==> src/rtl/spi_target_pkg.sv <==
// Shared types and constants for the SPI target (mode 0, MSB first).
// SPI_TARGET_DC_EN widens the RX FIFO by one bit to carry the D/C flag.
package spi_target_pkg;

  typedef enum logic {
    ST_IDLE,
    ST_SHIFT
  } state_t;

  localparam logic [7:0] TX_IDLE_BYTE = 8'hFF;

`ifdef SPI_TARGET_DC_EN
  localparam int FIFO_W = 9;
`else
  localparam int FIFO_W = 8;
`endif

endpackage

==> src/rtl/spi_target_fifo.sv <==
// RX FIFO with a registered head word (zero when empty); push and pop may share a cycle,
// including when full, where the popped slot is reused by the incoming word.
module spi_target_fifo
  import spi_target_pkg::*;
#(
  parameter int DEPTH = 4
) (
  input  logic              clk,
  input  logic              rst,
  input  logic              push,
  input  logic [FIFO_W-1:0] din,
  input  logic              pop,
  output logic [FIFO_W-1:0] head,
  output logic              not_empty,
  output logic              overflow
);

  localparam int AW = $clog2(DEPTH);
  localparam int CW = AW + 1;

  logic [FIFO_W-1:0] mem [DEPTH];
  logic [AW-1:0]     wr_ptr, rd_ptr, rd_ptr_nx;
  logic [CW-1:0]     count, count_nx;
  logic              empty, full, do_push, do_pop;
  logic [FIFO_W-1:0] head_nx;

  always_comb begin
    empty     = (count == '0);
    full      = (count == CW'(DEPTH));
    do_pop    = pop && !empty;
    do_push   = push && (!full || do_pop);
    overflow  = push && full && !do_pop;
    rd_ptr_nx = do_pop ? rd_ptr + AW'(1) : rd_ptr;
    count_nx  = count + CW'(do_push) - CW'(do_pop);
    head_nx   = '0;
    // The next head is the word being written only when it lands in the slot the read pointer moves to.
    if (count_nx != '0)
      head_nx = (do_push && (rd_ptr_nx == wr_ptr)) ? din : mem[rd_ptr_nx];
  end

  always_ff @(posedge clk) begin
    if (rst) begin
      wr_ptr <= '0;
      rd_ptr <= '0;
      count  <= '0;
      head   <= '0;
    end else begin
      if (do_push) wr_ptr <= wr_ptr + AW'(1);
      rd_ptr <= rd_ptr_nx;
      count  <= count_nx;
      head   <= head_nx;
    end
  end

  always_ff @(posedge clk) begin
    if (do_push) mem[wr_ptr] <= din;
  end

  assign not_empty = !empty;

endmodule

==> src/rtl/spi_target_ctrl.sv <==
// SPI target, mode 0, MSB first: oversampled CS/SCK/MOSI, RX FIFO, single TX holding byte.
// Define SPI_TARGET_DC_EN to add spi_dc_in, captured with each byte and returned on rx_dc.
module spi_target_ctrl
  import spi_target_pkg::*;
#(
  parameter int RX_DEPTH    = 4,
  parameter int SYNC_STAGES = 2
) (
  input  logic       clk,
  input  logic       rst,
  input  logic       spi_cs_n,
  input  logic       spi_sck,
  input  logic       spi_mosi,
`ifdef SPI_TARGET_DC_EN
  input  logic       spi_dc_in,
`endif
  output logic       spi_miso,
  output logic       spi_miso_oe,
  input  logic [7:0] tx_data,
  input  logic       tx_load,
  output logic       tx_empty,
  input  logic       rx_read,
  output logic       rx_valid,
  output logic [7:0] rx_data,
  output logic       rx_dc,
  output logic       rx_overrun,
  input  logic       clr_overrun,
  output logic       busy
);

  logic [SYNC_STAGES-1:0] cs_sync, sck_sync, mosi_sync;
  logic                   cs_prev, sck_prev;
  logic                   cs_s, sck_s, mosi_s;
  logic                   cs_fall, cs_rise, sck_rise, sck_fall;

  state_t            state, state_nx;
  logic [2:0]        bit_cnt;
  logic              reload_pend;
  logic [7:0]        hold, tx_shift, load_byte, rx_byte;
  logic [6:0]        rx_shift;
  logic              start, active, bit_rise, byte_done, reload;
  logic              push, overflow;
  logic [FIFO_W-1:0] fifo_din, fifo_head;

  // CS resets high and SCK low so no false edge appears when reset releases.
  always_ff @(posedge clk) begin
    if (rst) begin
      cs_sync  <= '1;
      sck_sync <= '0;
      cs_prev  <= 1'b1;
      sck_prev <= 1'b0;
    end else begin
      cs_sync  <= {cs_sync[SYNC_STAGES-2:0], spi_cs_n};
      sck_sync <= {sck_sync[SYNC_STAGES-2:0], spi_sck};
      cs_prev  <= cs_s;
      sck_prev <= sck_s;
    end
  end

  always_ff @(posedge clk) begin
    mosi_sync <= {mosi_sync[SYNC_STAGES-2:0], spi_mosi};
  end

  assign cs_s     = cs_sync[SYNC_STAGES-1];
  assign sck_s    = sck_sync[SYNC_STAGES-1];
  assign mosi_s   = mosi_sync[SYNC_STAGES-1];
  assign cs_fall  = cs_prev & ~cs_s;
  assign cs_rise  = ~cs_prev & cs_s;
  assign sck_rise = ~sck_prev & sck_s;
  assign sck_fall = sck_prev & ~sck_s;

  always_ff @(posedge clk) begin
    if (rst) state <= ST_IDLE;
    else     state <= state_nx;
  end

  always_comb begin
    state_nx = state;
    unique case (state)
      ST_IDLE:  if (cs_fall) state_nx = ST_SHIFT;
      ST_SHIFT: if (cs_rise) state_nx = ST_IDLE;
      default:  state_nx = ST_IDLE;
    endcase
  end

  always_comb begin
    start     = (state == ST_IDLE) && cs_fall;
    active    = (state == ST_SHIFT);
    bit_rise  = active && sck_rise;
    byte_done = bit_rise && (bit_cnt == 3'd7);
    reload    = start || (active && sck_fall && reload_pend);
    // A tx_load landing on a reload goes straight into the shifter.
    load_byte = tx_load ? tx_data : (tx_empty ? TX_IDLE_BYTE : hold);
    rx_byte   = {rx_shift, mosi_s};
    push      = byte_done;
  end

  always_ff @(posedge clk) begin
    if (rst) begin
      tx_empty    <= 1'b1;
      bit_cnt     <= 3'd0;
      reload_pend <= 1'b0;
      rx_overrun  <= 1'b0;
    end else begin
      if (reload)       tx_empty <= 1'b1;
      else if (tx_load) tx_empty <= 1'b0;
      if (start) begin
        bit_cnt     <= 3'd0;
        reload_pend <= 1'b0;
      end else if (bit_rise) begin
        bit_cnt <= bit_cnt + 3'd1;
        if (byte_done) reload_pend <= 1'b1;
      end else if (reload) begin
        reload_pend <= 1'b0;
      end
      if (overflow)         rx_overrun <= 1'b1;
      else if (clr_overrun) rx_overrun <= 1'b0;
    end
  end

  always_ff @(posedge clk) begin
    if (tx_load) hold <= tx_data;
    if (reload)                    tx_shift <= load_byte;
    else if (active && sck_fall)   tx_shift <= {tx_shift[6:0], 1'b1};
    if (bit_rise) rx_shift <= rx_byte[6:0];
  end

  // On the selecting cycle the shifter is still loading, so present its bit 7 directly.
  assign spi_miso_oe = ~cs_s;
  assign busy        = ~cs_s;
  assign spi_miso    = cs_s ? 1'b1 : (start ? load_byte[7] : tx_shift[7]);

`ifdef SPI_TARGET_DC_EN
  logic [SYNC_STAGES-1:0] dc_sync;

  always_ff @(posedge clk) begin
    dc_sync <= {dc_sync[SYNC_STAGES-2:0], spi_dc_in};
  end

  assign fifo_din = {dc_sync[SYNC_STAGES-1], rx_byte};
  assign rx_dc    = fifo_head[8];
`else
  assign fifo_din = rx_byte;
  assign rx_dc    = 1'b0;
`endif

  assign rx_data = fifo_head[7:0];

  spi_target_fifo #(
    .DEPTH(RX_DEPTH)
  ) u_fifo (
    .clk      (clk),
    .rst      (rst),
    .push     (push),
    .din      (fifo_din),
    .pop      (rx_read),
    .head     (fifo_head),
    .not_empty(rx_valid),
    .overflow (overflow)
  );

endmodule
==> config.mk <==
export PLATFORM = asap7
export DESIGN_NAME = spi_target_ctrl
export DESIGN_NICKNAME = d
export VERILOG_FILES = /design/src/rtl/spi_target_pkg.sv /design/src/rtl/spi_target_fifo.sv /design/src/rtl/spi_target_ctrl.sv
export SDC_FILE = /design/constraint.sdc
export NUM_CORES = 1
export LEC_CHECK = 0
export ABC_AREA = 1
export BUFFER_PORTS_ARGS = -buffer_cell BUFx2_ASAP7_75t_R
export CAP_MARGIN = 20
export CORE_AREA = 1 1 12.5 12.7
export CORNER = TC
export CTS_CLUSTER_SIZE = 20
export DETAILED_ROUTE_END_ITERATION = 8
export DIE_AREA = 0 0 13.5 13.7
export PLACE_DENSITY = 0.66
export SYNTH_ARGS = -nofsm -noshare
export SYNTH_HDL_FRONTEND = slang
export SYNTH_SLANG_ARGS = --single-unit
==> constraint.sdc <==
# times in ps, capacitances in fF
create_clock -name clk -period 270 [get_ports clk]
set_input_delay 27 -clock clk [delete_from_list [all_inputs] [get_ports clk]]
set_output_delay 27 -clock clk [all_outputs]
set_load 5 [all_outputs]
[Word-level counts from Yosys, hierarchy flattened]
Memory sizes are Yosys's and may differ from the RTL's. A register that Yosys moved wholly into a read port is not among the register bits.
Index checks and enable logic that the tools add are counted.
Cells by class
  add/subtract/negate cells: 5
  $mul: 0
  divide/modulo/power cells: 0
  $lt $le $gt $ge: 0
  eq/ne operators: 3
  shift operators: 0
  mux-type cells: 17
  bitwise logic cells: 10
  reductions and logical operators: 23
Operators with widths (number)
  8-bit 2-to-1 mux: 4
  1-bit 2-to-1 mux: 11
  1-bit logical AND: 9
  3-bit == test, second input constant: 2
  1-bit NOT: 6
  2-bit nonzero test: 3
  2-bit OR reduction: 3
  2-bit by 1-bit adder with 2-bit output, second input constant: 2
  1-bit bitwise AND: 4
  3-bit by 1-bit adder with 3-bit output: 1
  3-bit by 1-bit adder with 3-bit output, second input constant: 1
  1-bit logical NOT: 3
  3-bit logical NOT: 1
  3-bit nonzero test: 1
  3-bit by 1-bit subtractor with 3-bit output: 1
  1-bit logical OR: 2
  2-bit 2-to-1 mux: 1
  2-bit by 1-bit inequality test with 1-bit output, second input constant: 1
  1-bit case mux with 2 select lines: 1
  2-bit AND reduction: 1
Storage, ports and cells
  register bits after elaboration: 45
  latch bits: 0
  memory bits (writable): 32
  memory bits (read-only): 0
  output and inout bits: 15
  logic and storage cells: 75
  memories: 1
Memories
  u_fifo.mem: depth 4, bits a word 8, rd ports 1, clocked after Yosys merged registers in 1, wr ports 1, line spi_target_fifo.sv:21  | logic [FIFO_W-1:0] mem [DEPTH];

[Longest topological paths before layout]
Gate-level depths: netlist of run 1.
  depth after elaboration: 10
  depth in mapped cells: 11
  mapped depth without buffers: 9

[By module]
From an unflattened synthesis of run 1, not the netlist that was laid out.
Unflattened totals
  cell total of the unflattened synthesis: 466
  area total of the unflattened synthesis: 61.600 um^2
By module, submodules not included
  spi_target_fifo: times used 1, cells each 281, area each 37.237 um^2, sequential area each 13.705 um^2
  spi_target_ctrl: times used 1, cells each 185, area each 24.363 um^2, sequential area each 11.081 um^2

[Least setup slack after synthesis of run 1]
No wires, ideal clock.
  path kind: register -> register
  start point: reg state (netlist: active)
  end point: mem u_fifo.mem[3][6]
  setup time: 20.1 ps
  arrival: 274.5 ps
  data required time: 249.9 ps
  setup slack: -24.6 ps
  stages on the path, launching flop included: 9
  clock period less this slack: 294.6 ps
  cell sequence: DFFHQNx1 -> NOR3x2 -> NAND2x2 -> NOR2x2 -> NAND2x2 -> NOR2x2 -> BUFx4f -> NOR2x1 -> AO21x1
Between the ends
  cells in the longest elaborated chain, start to end: 5
Ends and longest elaborated chain
  start: declaration: line spi_target_ctrl.sv:36  | state_t state, state_nx;
  start signal: assignment: line spi_target_ctrl.sv:74  | else state <= state_nx;
  1-bit logical AND: line spi_target_ctrl.sv:89  | bit_rise = active && sck_rise;
  1-bit logical AND: line spi_target_ctrl.sv:90  | byte_done = bit_rise && (bit_cnt == 3'd7);
  1-bit logical AND: line spi_target_fifo.sv:31  | do_push = push && (!full || do_pop);
  1-bit 2-to-1 mux: line spi_target_fifo.sv:56  | if (do_push) mem[wr_ptr] <= din;
  1-bit 2-to-1 mux (not written as such): line spi_target_fifo.sv:56
  end: declaration: line spi_target_fifo.sv:21
Every way passes these cells.

[Worst setup path in the final report of run 1]
  start point: reg u_fifo.count[0]
  end point: reg u_fifo.head[6], read port of u_fifo.mem
Between the ends
  cells in the longest elaborated chain, start to end: 10
  elaborated cells between the ends (all ways): 13
Ends and longest elaborated chain
  start: declaration: line spi_target_fifo.sv:23  | logic [CW-1:0] count, count_nx;
  start signal: assignment: line spi_target_fifo.sv:50  | count <= count_nx;
  3-bit logical NOT: line spi_target_fifo.sv:28  | empty = (count == '0);
  1-bit logical NOT: line spi_target_fifo.sv:30  | do_pop = pop && !empty;
  1-bit logical AND: line spi_target_fifo.sv:30
  1-bit logical OR: line spi_target_fifo.sv:31
  1-bit logical AND: line spi_target_fifo.sv:31
  3-bit by 1-bit adder with 3-bit output: line spi_target_fifo.sv:34  | count_nx = count + CW'(do_push) - CW'(do_pop);
  3-bit by 1-bit subtractor with 3-bit output: line spi_target_fifo.sv:34
  3-bit nonzero test: line spi_target_fifo.sv:37  | if (count_nx != '0)
  1-bit NOT (no line)
  2-bit OR reduction (no line)
  end: declaration: line spi_target_fifo.sv:13  | output logic [FIFO_W-1:0] head,
Parallel ways exist; a longest one is shown, timed or not.
A chain may end at the register's enable or synchronous reset.

==> qor_table.md, run 1 <==
| Quantity | Reported | Unit |
|---|---|---|
| Number of buffers between clock root and the deepest sink | 2 | - |
| Fin area | 70.9 | um2 |
| Max-slew headroom | 81.1 | % |
| YS warnings | 1 | - |
| Number of buffers inserted during clock tree synthesis | 9 | - |
| Inserted Diodes | 0 | - |
| Routability cong. | 0.523 | - |
| CTS tree | built | - |
| Setup Viol. Count Final | 33 | - |
| Proportion of total power due to net switching | 26.5 | % |
| Top cells by area in the synthesized netlist | DFFHQNx1 (42%), NOR2x1 (14%), AO21x1 (7.8%) | - |
| Part of the cycle the worst path needs | 105 | % |
| Synth unique cells | 34 | - |
| Die outline height | 13.7 | um |
| Power share of the clock group | 32.5 | % |
| Register cell area after layout | 24.8 | um2 |
| CTS clk-pin slew, worst paths | 27 | ps |
| Insertion delay of the later-clocked pin in the worst-skew pair | 65 | ps |
| Top Family by Delay on Critical Path | flip-flops | - |
| Synth Instances | 444 | - |
| Overflow left after global routing | 0 | - |
| Synth Register Bits | 85 | - |
| Layout Area Growth over Synthesis | 21.5 | % |
| Required time at the endpoint of the critical path | 321 | ps |
| Deepest level of the CTS H-tree | 3 | - |
| Synthesized Nets | 460 | - |
| First-pass GRT wire length | 1.61 | mm |
| Worst hold path class | input pin to flip-flop | - |
| DR vias/cell | 5.87 | - |
| RSZ-0062 raised after global routing | true | - |
| Worst setup SP type | flip-flop | - |
| Multi-input gate area | 30.0 | um2 |
| Wire length reported by the detailed router | 976 | um |
| TritonCTS sink count | 85 | - |
| Largest area contributor in the netlist | DFFHQNx1 | - |
| Number of pins with negative max-slew slack in the final report | 0 | - |
| Sum of negative setup slack | -208 | ps |
| Part of the total power dissipated in combinational logic | 12.1 | % |
| Critical path's largest stage delay | 72 | ps |
| Full die area | 185 | um2 |
| Internal power component | 571 | uW |
| DR vias | 3730 | - |
| Data arrival at the endpoint of the critical path | 335 | ps |
| Smallest hold slack | 6.05 | ps |
| DRC viols | 0 | - |
| Least-Margin Pin Slew | 60.6 | ps |
| Count of standard-cell rows | 43 | - |
| Top-Level Pins | 31 | - |
| Time the worst path needs with I/O delays and setup | 284 | ps |
| Port Buf Inserts | 29 | - |
| Cell with the most instances after synthesis | NOR2x1 | - |
| M4 track utilization from global routing | 2.87 | % |
| Placed cell areas | 65.1 | um2 |
| Maximum vdd ir drop | 0.00397 | V |
| Netlist Area Pre-Place | 58.4 | um2 |
| Pre-CTS setup slack | -18.1 | ps |
| Reported net switching power | 205 | uW |
| Initial Util | 43.9 | % |
| Seq/Total Area, Yosys | 42.5 | % |
| Iteration count of the initial detailed-routing pass | 4 | - |
| Result of the run | complete, but fails checks | - |
| Number of placed cells counting well taps | 579 | - |
| Vias in the first global route | 3598 | - |
| Fraction of layout cells with a size suffix above 1 | 31.5 | % |
| Clock skew after layout | 4.46 | ps |
| Sequential Power Share | 55.5 | % |
| Per-instance average area after synthesis | 0.131 | um2 |
| Layout fillers | 659 | - |
| Kind of critical path | flip-flop to flip-flop | - |
| Crit. End Element | flip-flop | - |
| Post-DRT Antenna Nets | 0 | - |
| PwrDens | 10900 | nW/um2 |
| Pin count of the biggest net entering global routing | 17 | - |
| Ordered cell list for the critical path | NAND2x2 -> OAI21x1 -> XNOR2x2 -> BUFx6f -> NOR2x1 -> OAI21x1 -> NAND2x1 -> NAND2x1 -> AOI21x1 | - |
| HPWL after detailed placement | 682 | um |
| Bufs and invs on worst path | 1 | - |
| Dominant register cell in the synthesized netlist | DFFHQNx1 | - |
| Static power due to leakage | 71.0 | nW |
| Overall fraction of global-route tracks in use | 6.74 | % |
| Share of synthesized flip-flops with an asynchronous set or reset | 0 | % |
| Routing usage on M3 | 12.9 | % |
| FMAX | 3.52 | GHz |
| Number of nets at the end of the flow | 560 | - |
| Cell with the largest stage delay on the worst path | DFFHQNx1 | - |
| Crit-path max FO | 9 | - |
| M2 Resource Use GR | 15.2 | % |
| Root buf cell | BUFx4 | - |
| Initial drt markers | 50 | - |
| Most used routing layer in global routing | M2 | - |
| Violated checks | negative setup slack | - |
| Least setup slack across all paths after layout | -14.1 | ps |
| Max-capacitance violation count | 0 | - |
| Post-DR wirelength/cell | 1.54 | um |
| Hold Violations, Final | 0 | - |
| Top-area cell type share of the netlist area | 42.5 | % |
| Core region area | 133 | um2 |
| Fin cells | 635 | - |
| Width of the die | 13.5 | um |
| Top cells by instance count after synthesis | NOR2x1 (94), DFFHQNx1 (85), AO21x1 (52), INVx1 (47), NAND2x1 (31) | - |
==> path summary, 6_finish.rpt <==
path                                                  from                        end  slack (ps)  depth (start not counted)
worst max-delay path            u_fifo.count[0]$_SDFF_PP0_  u_fifo.head[6]$_SDFF_PP0_         -14                          9
worst min-delay path                               tx_load          hold[7]$_DFFE_PP_           6                          3
worst max register to register  u_fifo.count[0]$_SDFF_PP0_  u_fifo.head[6]$_SDFF_PP0_         -14                          9
worst min register to register        mosi_sync[0]$_DFF_P_       mosi_sync[1]$_DFF_P_          42                          1
==> final cells by class <==
| type | instances | share of cell area (%) |
|---|---|---|
| tie | 1 | 0.0617 |
| sequential | 85 | 35.0 |
| clock inverter | 3 | 0.432 |
| tap | 86 | 3.54 |
| clock buffer | 13 | 2.28 |
| timing repair buffer | 108 | 13.2 |
| multi-input combinational | 289 | 42.3 |
| inverter | 50 | 3.25 |
==> metrics by stage <==
step,power [mW],util (%)
floorplan,0.514,-
global placement,0.531,49.0
detailed placement,0.532,49.0
CTS,0.781,52.3
global route,0.800,53.4
finish,0.776,53.4
==> state kept, by name, indices dropped and copies added, names as in the netlist, 2 cells and up <==
name,cells
u_fifo.head,8
hold,8
bit_cnt,3
sck_sync,2
tx_shift,8
cs_sync,2
u_fifo.mem,32
u_fifo.wr_ptr,2
rx_shift,7
u_fifo.rd_ptr,2
mosi_sync,2
u_fifo.count,3
==> placed cells by master (no fill, tap or decap), types with 4 or more instances in the layout <==
cell,netlist,final
INVx1,47,44
AND2x2,7,7
BUFx3,6,40
OAI21x1,21,21
NOR2x1,94,85
NAND2x1,31,31
BUFx6f,3,12
DFFHQNx1,85,83
AO21x1,52,52
AO22x1,6,6
BUFx4,0,9
NAND2x2,4,4
BUFx2,6,58
INVx2,2,4
NAND3x1,12,12
OR3x1,9,8
NOR2x2,5,15
AND3x1,7,5
AOI21x1,20,20
==> timing repair <==
item / CTS / global route
setup buffers: 4 / 5
gates cloned: 1 / 3
hold endpoints to repair: 18 / 0
hold buffers: 27 / 0
gates resized for setup: 4 / 19
pin swaps: 2 / 20
endpoints found under the setup margin: 41 / 41
==> power by group through the flow <==
stage          logic (mW)  clock network (mW)  registers, mW
5_1_grt            0.0991               0.268          0.433
3_5_place_dp       0.0851                   0          0.447
2_1_floorplan      0.0686                   0          0.446
3_3_place_gp       0.0849                   0          0.447
6_report           0.0937               0.252          0.431
4_1_cts            0.0933               0.256          0.431
==> cells by family after synthesis <==
family	Yosys count	synth area share, %
xor+xnor	6	1.67
compound gates	103	18.3
other cells	1	0.0749
simple gates	179	30.0
buf+inv	70	7.49
flops	85	42.5
==> layer usage <==
layer / wire [um] / up-vias
M7: 0 / -
M6: 0 / 0
M5: 22 / 0
M4: 66 / 28
M3: 479 / 114
M2: 409 / 1977
M1: - / 1611
==> worst reg2reg max path, stage delays in order, from the launching register on <==
cell	delay, ps
DFFHQNx1	72
NAND2x2	22
OAI21x1	27
XNOR2x2	50
BUFx6f	27
NOR2x1	19
OAI21x1	12
NAND2x1	17
NAND2x1	12
AOI21x1	12
No activity file was read; power rests on OpenSTA's default activity.
==> inputs of run 2 (changes only) <==
--- a/config.mk
+++ b/config.mk
@@ -10,6 +10,7 @@
 export CAP_MARGIN = 20
 export CORE_AREA = 1 1 12.5 12.7
 export CORNER = TC
+export CTS_BUF_LIST = BUFx2_ASAP7_75t_R BUFx4_ASAP7_75t_R BUFx8_ASAP7_75t_R
 export CTS_CLUSTER_SIZE = 20
 export DETAILED_ROUTE_END_ITERATION = 8
 export DIE_AREA = 0 0 13.5 13.7
==> run 2 against run 1 <==
The flow still finishes with violations (negative setup slack). Clock power is 12% lower. Setup slack better by 1.5 ps. Power is 3.9% lower. First-iteration DRC count is 4.0% higher. Flip-flop and latch count stayed put. Maximum frequency is 0.54% higher. Core utilization is 0.22 points lower.
==> qor_table.md, run 2 (synthesis results as in run 1) <==
| Quantity | Reported | Unit | Delta |
|---|---|---|---|
| Number of buffers inserted during clock tree synthesis | 9 | - | unchanged |
| Worst Min Path Start | tx_load | - |  |
| Kind of critical path | flip-flop to flip-flop | - |  |
| PwrDens | 10600 | nW/um2 | -3.5% |
| Insertion delay of the later-clocked pin in the worst-skew pair | 65 | ps | about the same |
| Number of buffers between clock root and the deepest sink | 2 | - | unchanged |
| Crit-path max FO | 9 | - | unchanged |
| Count of standard-cell rows | 43 | - | unchanged |
| Width of the die | 13.5 | um | unchanged |
| Root buf cell | BUFx4 | - |  |
| DR vias/cell | 5.86 | - | -0.19% |
| Post-DR wirelength/cell | 1.53 | um | -0.51% |
| Layout Utilization | 53.1 | % | -0.22 points |
| Leading cell type in the layout, fill and taps excluded | NOR2x1 | - |  |
| Post-DRT Antenna Nets | 0 | - | unchanged |
| Reg-to-Reg End | u_fifo.head[6]$_SDFF_PP0_ | - |  |
| Hold Violations, Final | 0 | - | unchanged |
| Wire length reported by the detailed router | 971 | um | -0.51% |
| Inserted Diodes | 0 | - | unchanged |
| Vias in the first global route | 3605 | - | +0.19% |
| Part of the cycle the worst path needs | 105 | % | -0.56 points |
| M4 wirelength from detailed routing | 56 | um | -15% |
| Crit Reg-Reg Startpoint | u_fifo.count[0]$_SDFF_PP0_ | - |  |
| Overflow left after global routing | 0 | - | unchanged |
| Max-slew headroom | 81.2 | % | +0.097 points |
| Pin count of the biggest net entering global routing | 17 | - | unchanged |
| Iteration count of the initial detailed-routing pass | 4 | - | unchanged |
| Clock skew after layout | 4.46 | ps | +0.0000700 ps |
| Crit. End Element | flip-flop | - |  |
| Port Buf Inserts | 29 | - | unchanged |
| Violated checks | negative setup slack | - |  |
| Largest register FFs | 32 | - | unchanged |
| Least-Margin Pin Slew | 60.3 | ps | -0.310 ps |
| HPWL after detailed placement | 682 | um | unchanged |
| Max-capacitance violation count | 0 | - | unchanged |
| Maximum vdd ir drop | 0.00397 | V | about the same |
| Result of the run | complete, but fails checks | - |  |
| Core region area | 133 | um2 | unchanged |
| Overall fraction of global-route tracks in use | 6.71 | % | -0.030 points |
| Fraction of layout cells with a size suffix above 1 | 31.5 | % | unchanged |
| TritonCTS sink count | 85 | - | unchanged |
| Min-Delay Path Depth | 3 | - | unchanged |
| Layout Area Growth over Synthesis | 21.0 | % |  |
| Largest reg by FF count | u_fifo.mem | - |  |
| Static power due to leakage | 70.5 | nW | -0.72% |
| Total Power Consumption | 746 | uW | -3.9% |
| Placed cell areas | 65.1 | um2 | unchanged |
| Required time at the endpoint of the critical path | 321 | ps | about the same |
| Setup slack of the most critical reg-to-reg path | -13 | ps | +2 ps |
| WL M3 | 476 | um | -0.63% |
| Worst Hold Endpoint | hold[7]$_DFFE_PP_ | - |  |
| Full die area | 185 | um2 | unchanged |
| Die outline height | 13.7 | um | unchanged |
| Data arrival at the endpoint of the critical path | 333 | ps | -2 ps |
| FMAX | 3.54 | GHz | +0.54% |
| Worst setup SP type | flip-flop | - |  |
| DR vias | 3723 | - | -0.19% |
| Top-Level Pins | 31 | - | unchanged |
| Most used cells in the layout excluding fill and tap cells | NOR2x1 (85), DFFHQNx1 (83), BUFx2 (58) | - |  |
| CTS clk-pin slew, worst paths | 27 | ps | about the same |
| First-pass GRT wire length | 1.61 | mm | -0.19% |
| Least setup slack across all paths after layout | -12.5 | ps | +1.52 ps |
| First element of the critical path | u_fifo.count[0]$_SDFF_PP0_ | - |  |
| Fin area | 70.6 | um2 | -0.41% |
| RSZ-0062 raised after global routing | true | - |  |
| Deepest level of the CTS H-tree | 3 | - | unchanged |
| Routability cong. | 0.523 | - | unchanged |
| Number of cells on the worst reg-to-reg path | 9 | - | unchanged |
| Initial Util | 43.9 | % | unchanged |
| Time the worst path needs with I/O delays and setup | 283 | ps | -1.52 ps |
| Setup Viol. Count Final | 33 | - | unchanged |
| CTS tree | built | - |  |
| Sum of negative setup slack | -208 | ps | +0.162 ps |
| Number of pins with negative max-slew slack in the final report | 0 | - | unchanged |
| Total routed wire length on the M2 layer | 413 | um | +0.98% |
| Worst hold path class | input pin to flip-flop | - |  |
| Initial drt markers | 52 | - | +4.0% |
| Number of nets at the end of the flow | 560 | - | unchanged |
| DRC viols | 0 | - | unchanged |
| Smallest hold slack | 6.44 | ps | +0.389 ps |
[run 2: cell count changes in the layout (fill, tap and decap cells not counted)]
cell	change
BUFx8	+1
BUFx4f	-1
BUFx24	-1
INVx4	+1
[run 2: layout make-up]
class                   count  area [um2]
fillers                   660        62.3
multi-input cells         289        30.0
flip-flops and latches     85        24.8
repair buffers            108        9.33
well taps                  86        2.51
inverters                  50        2.30
clock buffers              12        1.24
clock inverters             4       0.394
tie cells                   1      0.0437
[run 2: how the worst max path moves through the flow]
stage                                 end  slack (ps)
2_1_floorplan   u_fifo.head[0]$_SDFF_PP0_         -24
3_3_place_gp    u_fifo.head[1]$_SDFF_PP0_         -14
3_5_place_dp    u_fifo.head[1]$_SDFF_PP0_         -18
4_1_cts        u_fifo.mem[0][0]$_DFFE_PP_         -17
5_1_grt         u_fifo.head[1]$_SDFF_PP0_         -27
6_report        u_fifo.head[6]$_SDFF_PP0_         -13
[run 2: what timing repair did]
item                       in CTS  in global routing
hold endpoints to repair       18                  0
cloned                          1                  3
resized for setup               4                 19
pin swaps                       2                 19
setup buffers                   4                  5
setup endpoints to repair      41                 41
hold buffers                   27                  0
[run 2: power breakdown]
group,internal (mW),switching (mW)
Clock,0.0884,0.133
Sequential,0.412,0.0184
Combinational,0.0408,0.0528
Total,0.542,0.204
[run 2: routing by layer]
metal	part of all wire, %	vias to the layer above	track usage [%]
M7	0	-	0
M3	49	112	12.8
M5	2.5	0	2.29
M6	0	0	0
M4	5.8	27	2.48
M1	-	1611	-
M2	43	1973	15.3
[run 2: per-stage QoR]
stage          cells  setup slack (ps)
5_1_grt          635             -27.0
4_1_cts          627             -17.2
3_3_place_gp     579             -14.0
2_1_floorplan    444             -24.1
6_report         635             -12.5
3_5_place_dp     579             -18.1
[run 2: critical path, stage by stage, from the launching register on]
cell,delay [ps]
DFFHQNx1,72
NAND2x2,22
OAI21x1,27
XNOR2x2,49
BUFx6f,27
NOR2x1,15
OAI21x1,11
NAND2x1,16
NAND2x1,11
AOI21x1,12
==> inputs of run 3 (changes only) <==
--- a/config.mk
+++ b/config.mk
@@ -5,15 +5,14 @@
 export SDC_FILE = /design/constraint.sdc
 export NUM_CORES = 1
 export LEC_CHECK = 0
-export ABC_AREA = 1
 export BUFFER_PORTS_ARGS = -buffer_cell BUFx2_ASAP7_75t_R
 export CAP_MARGIN = 20
-export CORE_AREA = 1 1 12.5 12.7
+export CORE_AREA = 1 1 12.4 12.6
 export CORNER = TC
 export CTS_BUF_LIST = BUFx2_ASAP7_75t_R BUFx4_ASAP7_75t_R BUFx8_ASAP7_75t_R
 export CTS_CLUSTER_SIZE = 20
 export DETAILED_ROUTE_END_ITERATION = 8
-export DIE_AREA = 0 0 13.5 13.7
+export DIE_AREA = 0 0 13.4 13.6
 export PLACE_DENSITY = 0.66
 export SYNTH_ARGS = -nofsm -noshare
 export SYNTH_HDL_FRONTEND = slang
==> run 3 against run 2 <==
The flow still finishes with violations (negative setup slack). Largest cell class unchanged. Cell count down 9.1%. Highest routed layer unchanged. Largest power group unchanged. Clock power down 9.5%. Sequential power decreased by 0.9%. Area after synthesis shrank 2.4%. Routed wire length decreased by 1.4%. Critical path type unchanged. Final area shrank 6.2%. Register-to-register slack got worse by 12 ps. First-iteration DRC count up 42%.
==> qor_table.md, run 3 <==
| Quantity | Reported | Unit | Delta |
|---|---|---|---|
| Share of the synthesized area in compound gates (AO/OA/AOI/OAI) | 23.6 | % | +5.3 points |
| Smallest hold slack | 4.17 | ps | -2.26 ps |
| Number of buffers inserted during clock tree synthesis | 9 | - | unchanged |
| Vias in the first global route | 3508 | - | -2.7% |
| Post-DRT Antenna Nets | 0 | - | unchanged |
| Deepest level of the CTS H-tree | 3 | - | unchanged |
| Fin cells | 577 | - | -9.1% |
| Count of standard-cell rows | 42 | - | -2.3% |
| Sum of negative setup slack | -716 | ps | -508 ps |
| Multi-input gate area | 27.8 | um2 | -7.4% |
| Setup Viol. Count Final | 37 | - | +12% |
| Top cells by area in the synthesized netlist | DFFHQNx1 (44%), OA21x2 (7.3%), NAND2x1 (7.1%) | - |  |
| Part of the cycle the worst path needs | 109 | % | +4.5 points |
| Synth Register Bits | 85 | - | unchanged |
| Iteration count of the initial detailed-routing pass | 4 | - | unchanged |
| Result of the run | complete, but fails checks | - |  |
| Inserted Diodes | 0 | - | unchanged |
| Crit-path max FO | 8 | - | -1 |
| Core region area | 129 | um2 | -3.2% |
| M4 wirelength from detailed routing | 64 | um | +14% |
| DR vias | 3748 | - | +0.67% |
| Fraction of layout cells with a size suffix above 1 | 44.2 | % | +13 points |
| Synth unique cells | 37 | - | +8.8% |
| Full die area | 182 | um2 | -1.5% |
| Worst setup SP type | flip-flop | - |  |
| Data arrival at the endpoint of the critical path | 345 | ps | +12 ps |
| Largest reg by FF count | u_fifo.mem | - |  |
| Static power due to leakage | 67.2 | nW | -4.7% |
| PwrDens | 10600 | nW/um2 | +0.44% |
| Max-capacitance violation count | 0 | - | unchanged |
| Root buf cell | BUFx4 | - |  |
| RSZ-0062 raised after global routing | true | - |  |
| Share of synthesized flip-flops with an asynchronous set or reset | 0 | % | unchanged |
| Overflow left after global routing | 0 | - | unchanged |
| DR vias/cell | 6.50 | - | +11% |
| Main combinational cell family by area after synthesis | compound AO/OA/AOI/OAI gates | - |  |
| DRC viols | 0 | - | unchanged |
| Number of pins with negative max-slew slack in the final report | 0 | - | unchanged |
| Required time at the endpoint of the critical path | 320 | ps | about the same |
| Clock skew after layout | 4.48 | ps | +0.0201 ps |
| Post-DR wirelength/cell | 1.66 | um | +8.5% |
| Layout Area Growth over Synthesis | 16.4 | % |  |
| TritonCTS sink count | 85 | - | unchanged |
| Width of the die | 13.4 | um | -0.74% |
| Routability cong. | 0.552 | - | +5.4% |
| Overall fraction of global-route tracks in use | 6.84 | % | +0.13 points |
| Parity-gate share of the synthesized area counting xor and xnor cells | 2.59 | % | +0.91 points |
| Kind of critical path | flip-flop to flip-flop | - |  |
| Wire length reported by the detailed router | 957 | um | -1.4% |
| Insertion delay of the later-clocked pin in the worst-skew pair | 64 | ps | about the same |
| HPWL after detailed placement | 688 | um | +0.84% |
| Fin area | 66.3 | um2 | -6.2% |
| Netlist Area Pre-Place | 56.9 | um2 | -2.4% |
| Die outline height | 13.6 | um | -0.73% |
| Number of buffers between clock root and the deepest sink | 2 | - | unchanged |
| Leading cell type in the layout, fill and taps excluded | DFFHQNx1 | - |  |
| Least-Margin Pin Slew | 114 | ps | +54.1 ps |
| Per-instance average area after synthesis | 0.140 | um2 | +6.2% |
| Seq/Total Area, Yosys | 43.5 | % | +1.1 points |
| Dominant register cell in the synthesized netlist | DFFHQNx1 | - |  |
| Number of placed cells counting well taps | 532 | - | -8.1% |
| Synthesized Nets | 424 | - | -7.8% |
| Post-synthesis share of cell area spent on full adders, half adders and majority gates | 0.230 | % | +0.23 points |
| Number of nets at the end of the flow | 505 | - | -9.8% |
| CTS clk-pin slew, worst paths | 24 | ps | -3 ps |
| Largest area contributor in the netlist | DFFHQNx1 | - |  |
| Placed cell areas | 62.4 | um2 | -4.0% |
| Top cells by instance count after synthesis | DFFHQNx1 (85), NAND2x1 (46), OA21x2 (41), INVx1 (37), AND2x2 (35) | - |  |
| Total Power Consumption | 703 | uW | -5.8% |
| Cell with the most instances after synthesis | DFFHQNx1 | - |  |
| Port Buf Inserts | 29 | - | unchanged |
| Largest register FFs | 32 | - | unchanged |
| Time the worst path needs with I/O delays and setup | 295 | ps | +12.2 ps |
| Violated checks | negative setup slack | - |  |
| Layout Utilization | 51.5 | % | -1.6 points |
| Pre-CTS setup slack | -36.5 | ps | -18.4 ps |
| Area share of and/or/nand/nor cells after synthesis | 22.1 | % | -7.9 points |
| Initial drt markers | 74 | - | +42% |
| Total routed wire length on the M2 layer | 423 | um | +2.4% |
| Most used cells in the layout excluding fill and tap cells | DFFHQNx1 (84), BUFx2 (56), NAND2x1 (46) | - |  |
| Crit. End Element | flip-flop | - |  |
| Top-area cell type share of the netlist area | 43.5 | % | +1.1 points |
| Max-slew headroom | 64.3 | % | -17 points |
| Synth Instances | 408 | - | -8.1% |
| Layout fillers | 648 | - | -1.8% |
| Pin count of the biggest net entering global routing | 18 | - | +1 |
| Least setup slack across all paths after layout | -24.8 | ps | -12.2 ps |
| Register cell area after layout | 24.8 | um2 | about the same |
| First-pass GRT wire length | 1.60 | mm | -0.87% |
| FMAX | 3.39 | GHz | -4.1% |
| Maximum vdd ir drop | 0.00318 | V | -20% |
| Top-Level Pins | 31 | - | unchanged |
| CTS tree | built | - |  |
| Hold Violations, Final | 0 | - | unchanged |
| WL M3 | 441 | um | -7.4% |
| Initial Util | 44.3 | % | +0.37 points |
| YS warnings | 1 | - | unchanged |
| Worst hold path class | input pin to flip-flop | - |  |
==> run 3: cell count changes in the layout (fill, tap and decap cells not counted), moves of 11 or more <==
cell,delta
AND2x2,+28
AND3x1,+11
AO21x1,-40
AO221x1,+13
AOI21x1,-13
NAND2x1,+15
NAND3x1,-11
NOR2x1,-75
NOR2x2,-14
OA21x2,+40
OAI21x1,-11
==> run 3: final timing paths <==
check | cells past startpoint | startpoint | end | slack, ps
min reg2reg | 1 | cs_sync[0]$_SDFF_PP1_ | cs_sync[1]$_SDFF_PP1_ | 43
min | 3 | tx_data[3] | hold[3]$_DFFE_PP_ | 4
max | 6 | bit_cnt[1]$_SDFFE_PP0P_ | u_fifo.head[6]$_SDFF_PP0_ | -25
max reg2reg | 6 | bit_cnt[1]$_SDFFE_PP0P_ | u_fifo.head[6]$_SDFF_PP0_ | -25
==> run 3: metal layers <==
metal	up-vias	global-route usage [%]	share of wire, %
M4	28	2.11	6.7
M5	0	2.64	2.9
M1	1552	-	-
M2	2030	16.5	44
M6	0	0	0
M7	-	0	0
M3	138	12.4	46
==> run 3: cells by family (layout without fill, tap and decap cells) <==
family                   after synthesis  in the layout
AO/OA/AOI/OAI                        109            109
XOR/XNOR                               9              9
adder cells (fa/ha/maj)                1              1
buffers and inverters                 64            149
flip-flops                            85             85
other                                  1              1
AND/OR/NAND/NOR                      139            139
==> run 3: worst max-delay path, stage by stage, from the launching register on <==
cell,delay [ps]
DFFHQNx1,56
OR3x1,32
OR4x2,51
AO32x1,34
OR4x1,39
OA31x2,46
AOI221x1,21
==> run 3: where the power goes <==
| part | switching (mW) | internal, mW | total (mW) |
|---|---|---|---|
| clock | 0.116 | 0.0850 | 0.201 |
| sequential | 0.0199 | 0.407 | 0.427 |
| combinational | 0.0408 | 0.0344 | 0.0752 |
==> run 3: repair_timing <==
item | 4_1_cts | 5_1_grt
setup buffers | 3 | 2
hold buffers | 19 | 5
setup endpoints to repair | 39 | 40
gates cloned | 1 | 0
hold endpoints to repair | 16 | 5
pin swaps | 5 | 2
resized for setup | 5 | 0
==> run 3: layout make-up <==
cell class,instances,area share (%)
Multi-Input combinational cell,258,41.9
Sequential cell,85,37.4
Timing Repair Buffer,96,12.1
Tap cell,84,3.70
Inverter,38,2.60
Clock buffer,13,1.98
Clock inverter,2,0.176
Tie cell,1,0.0660
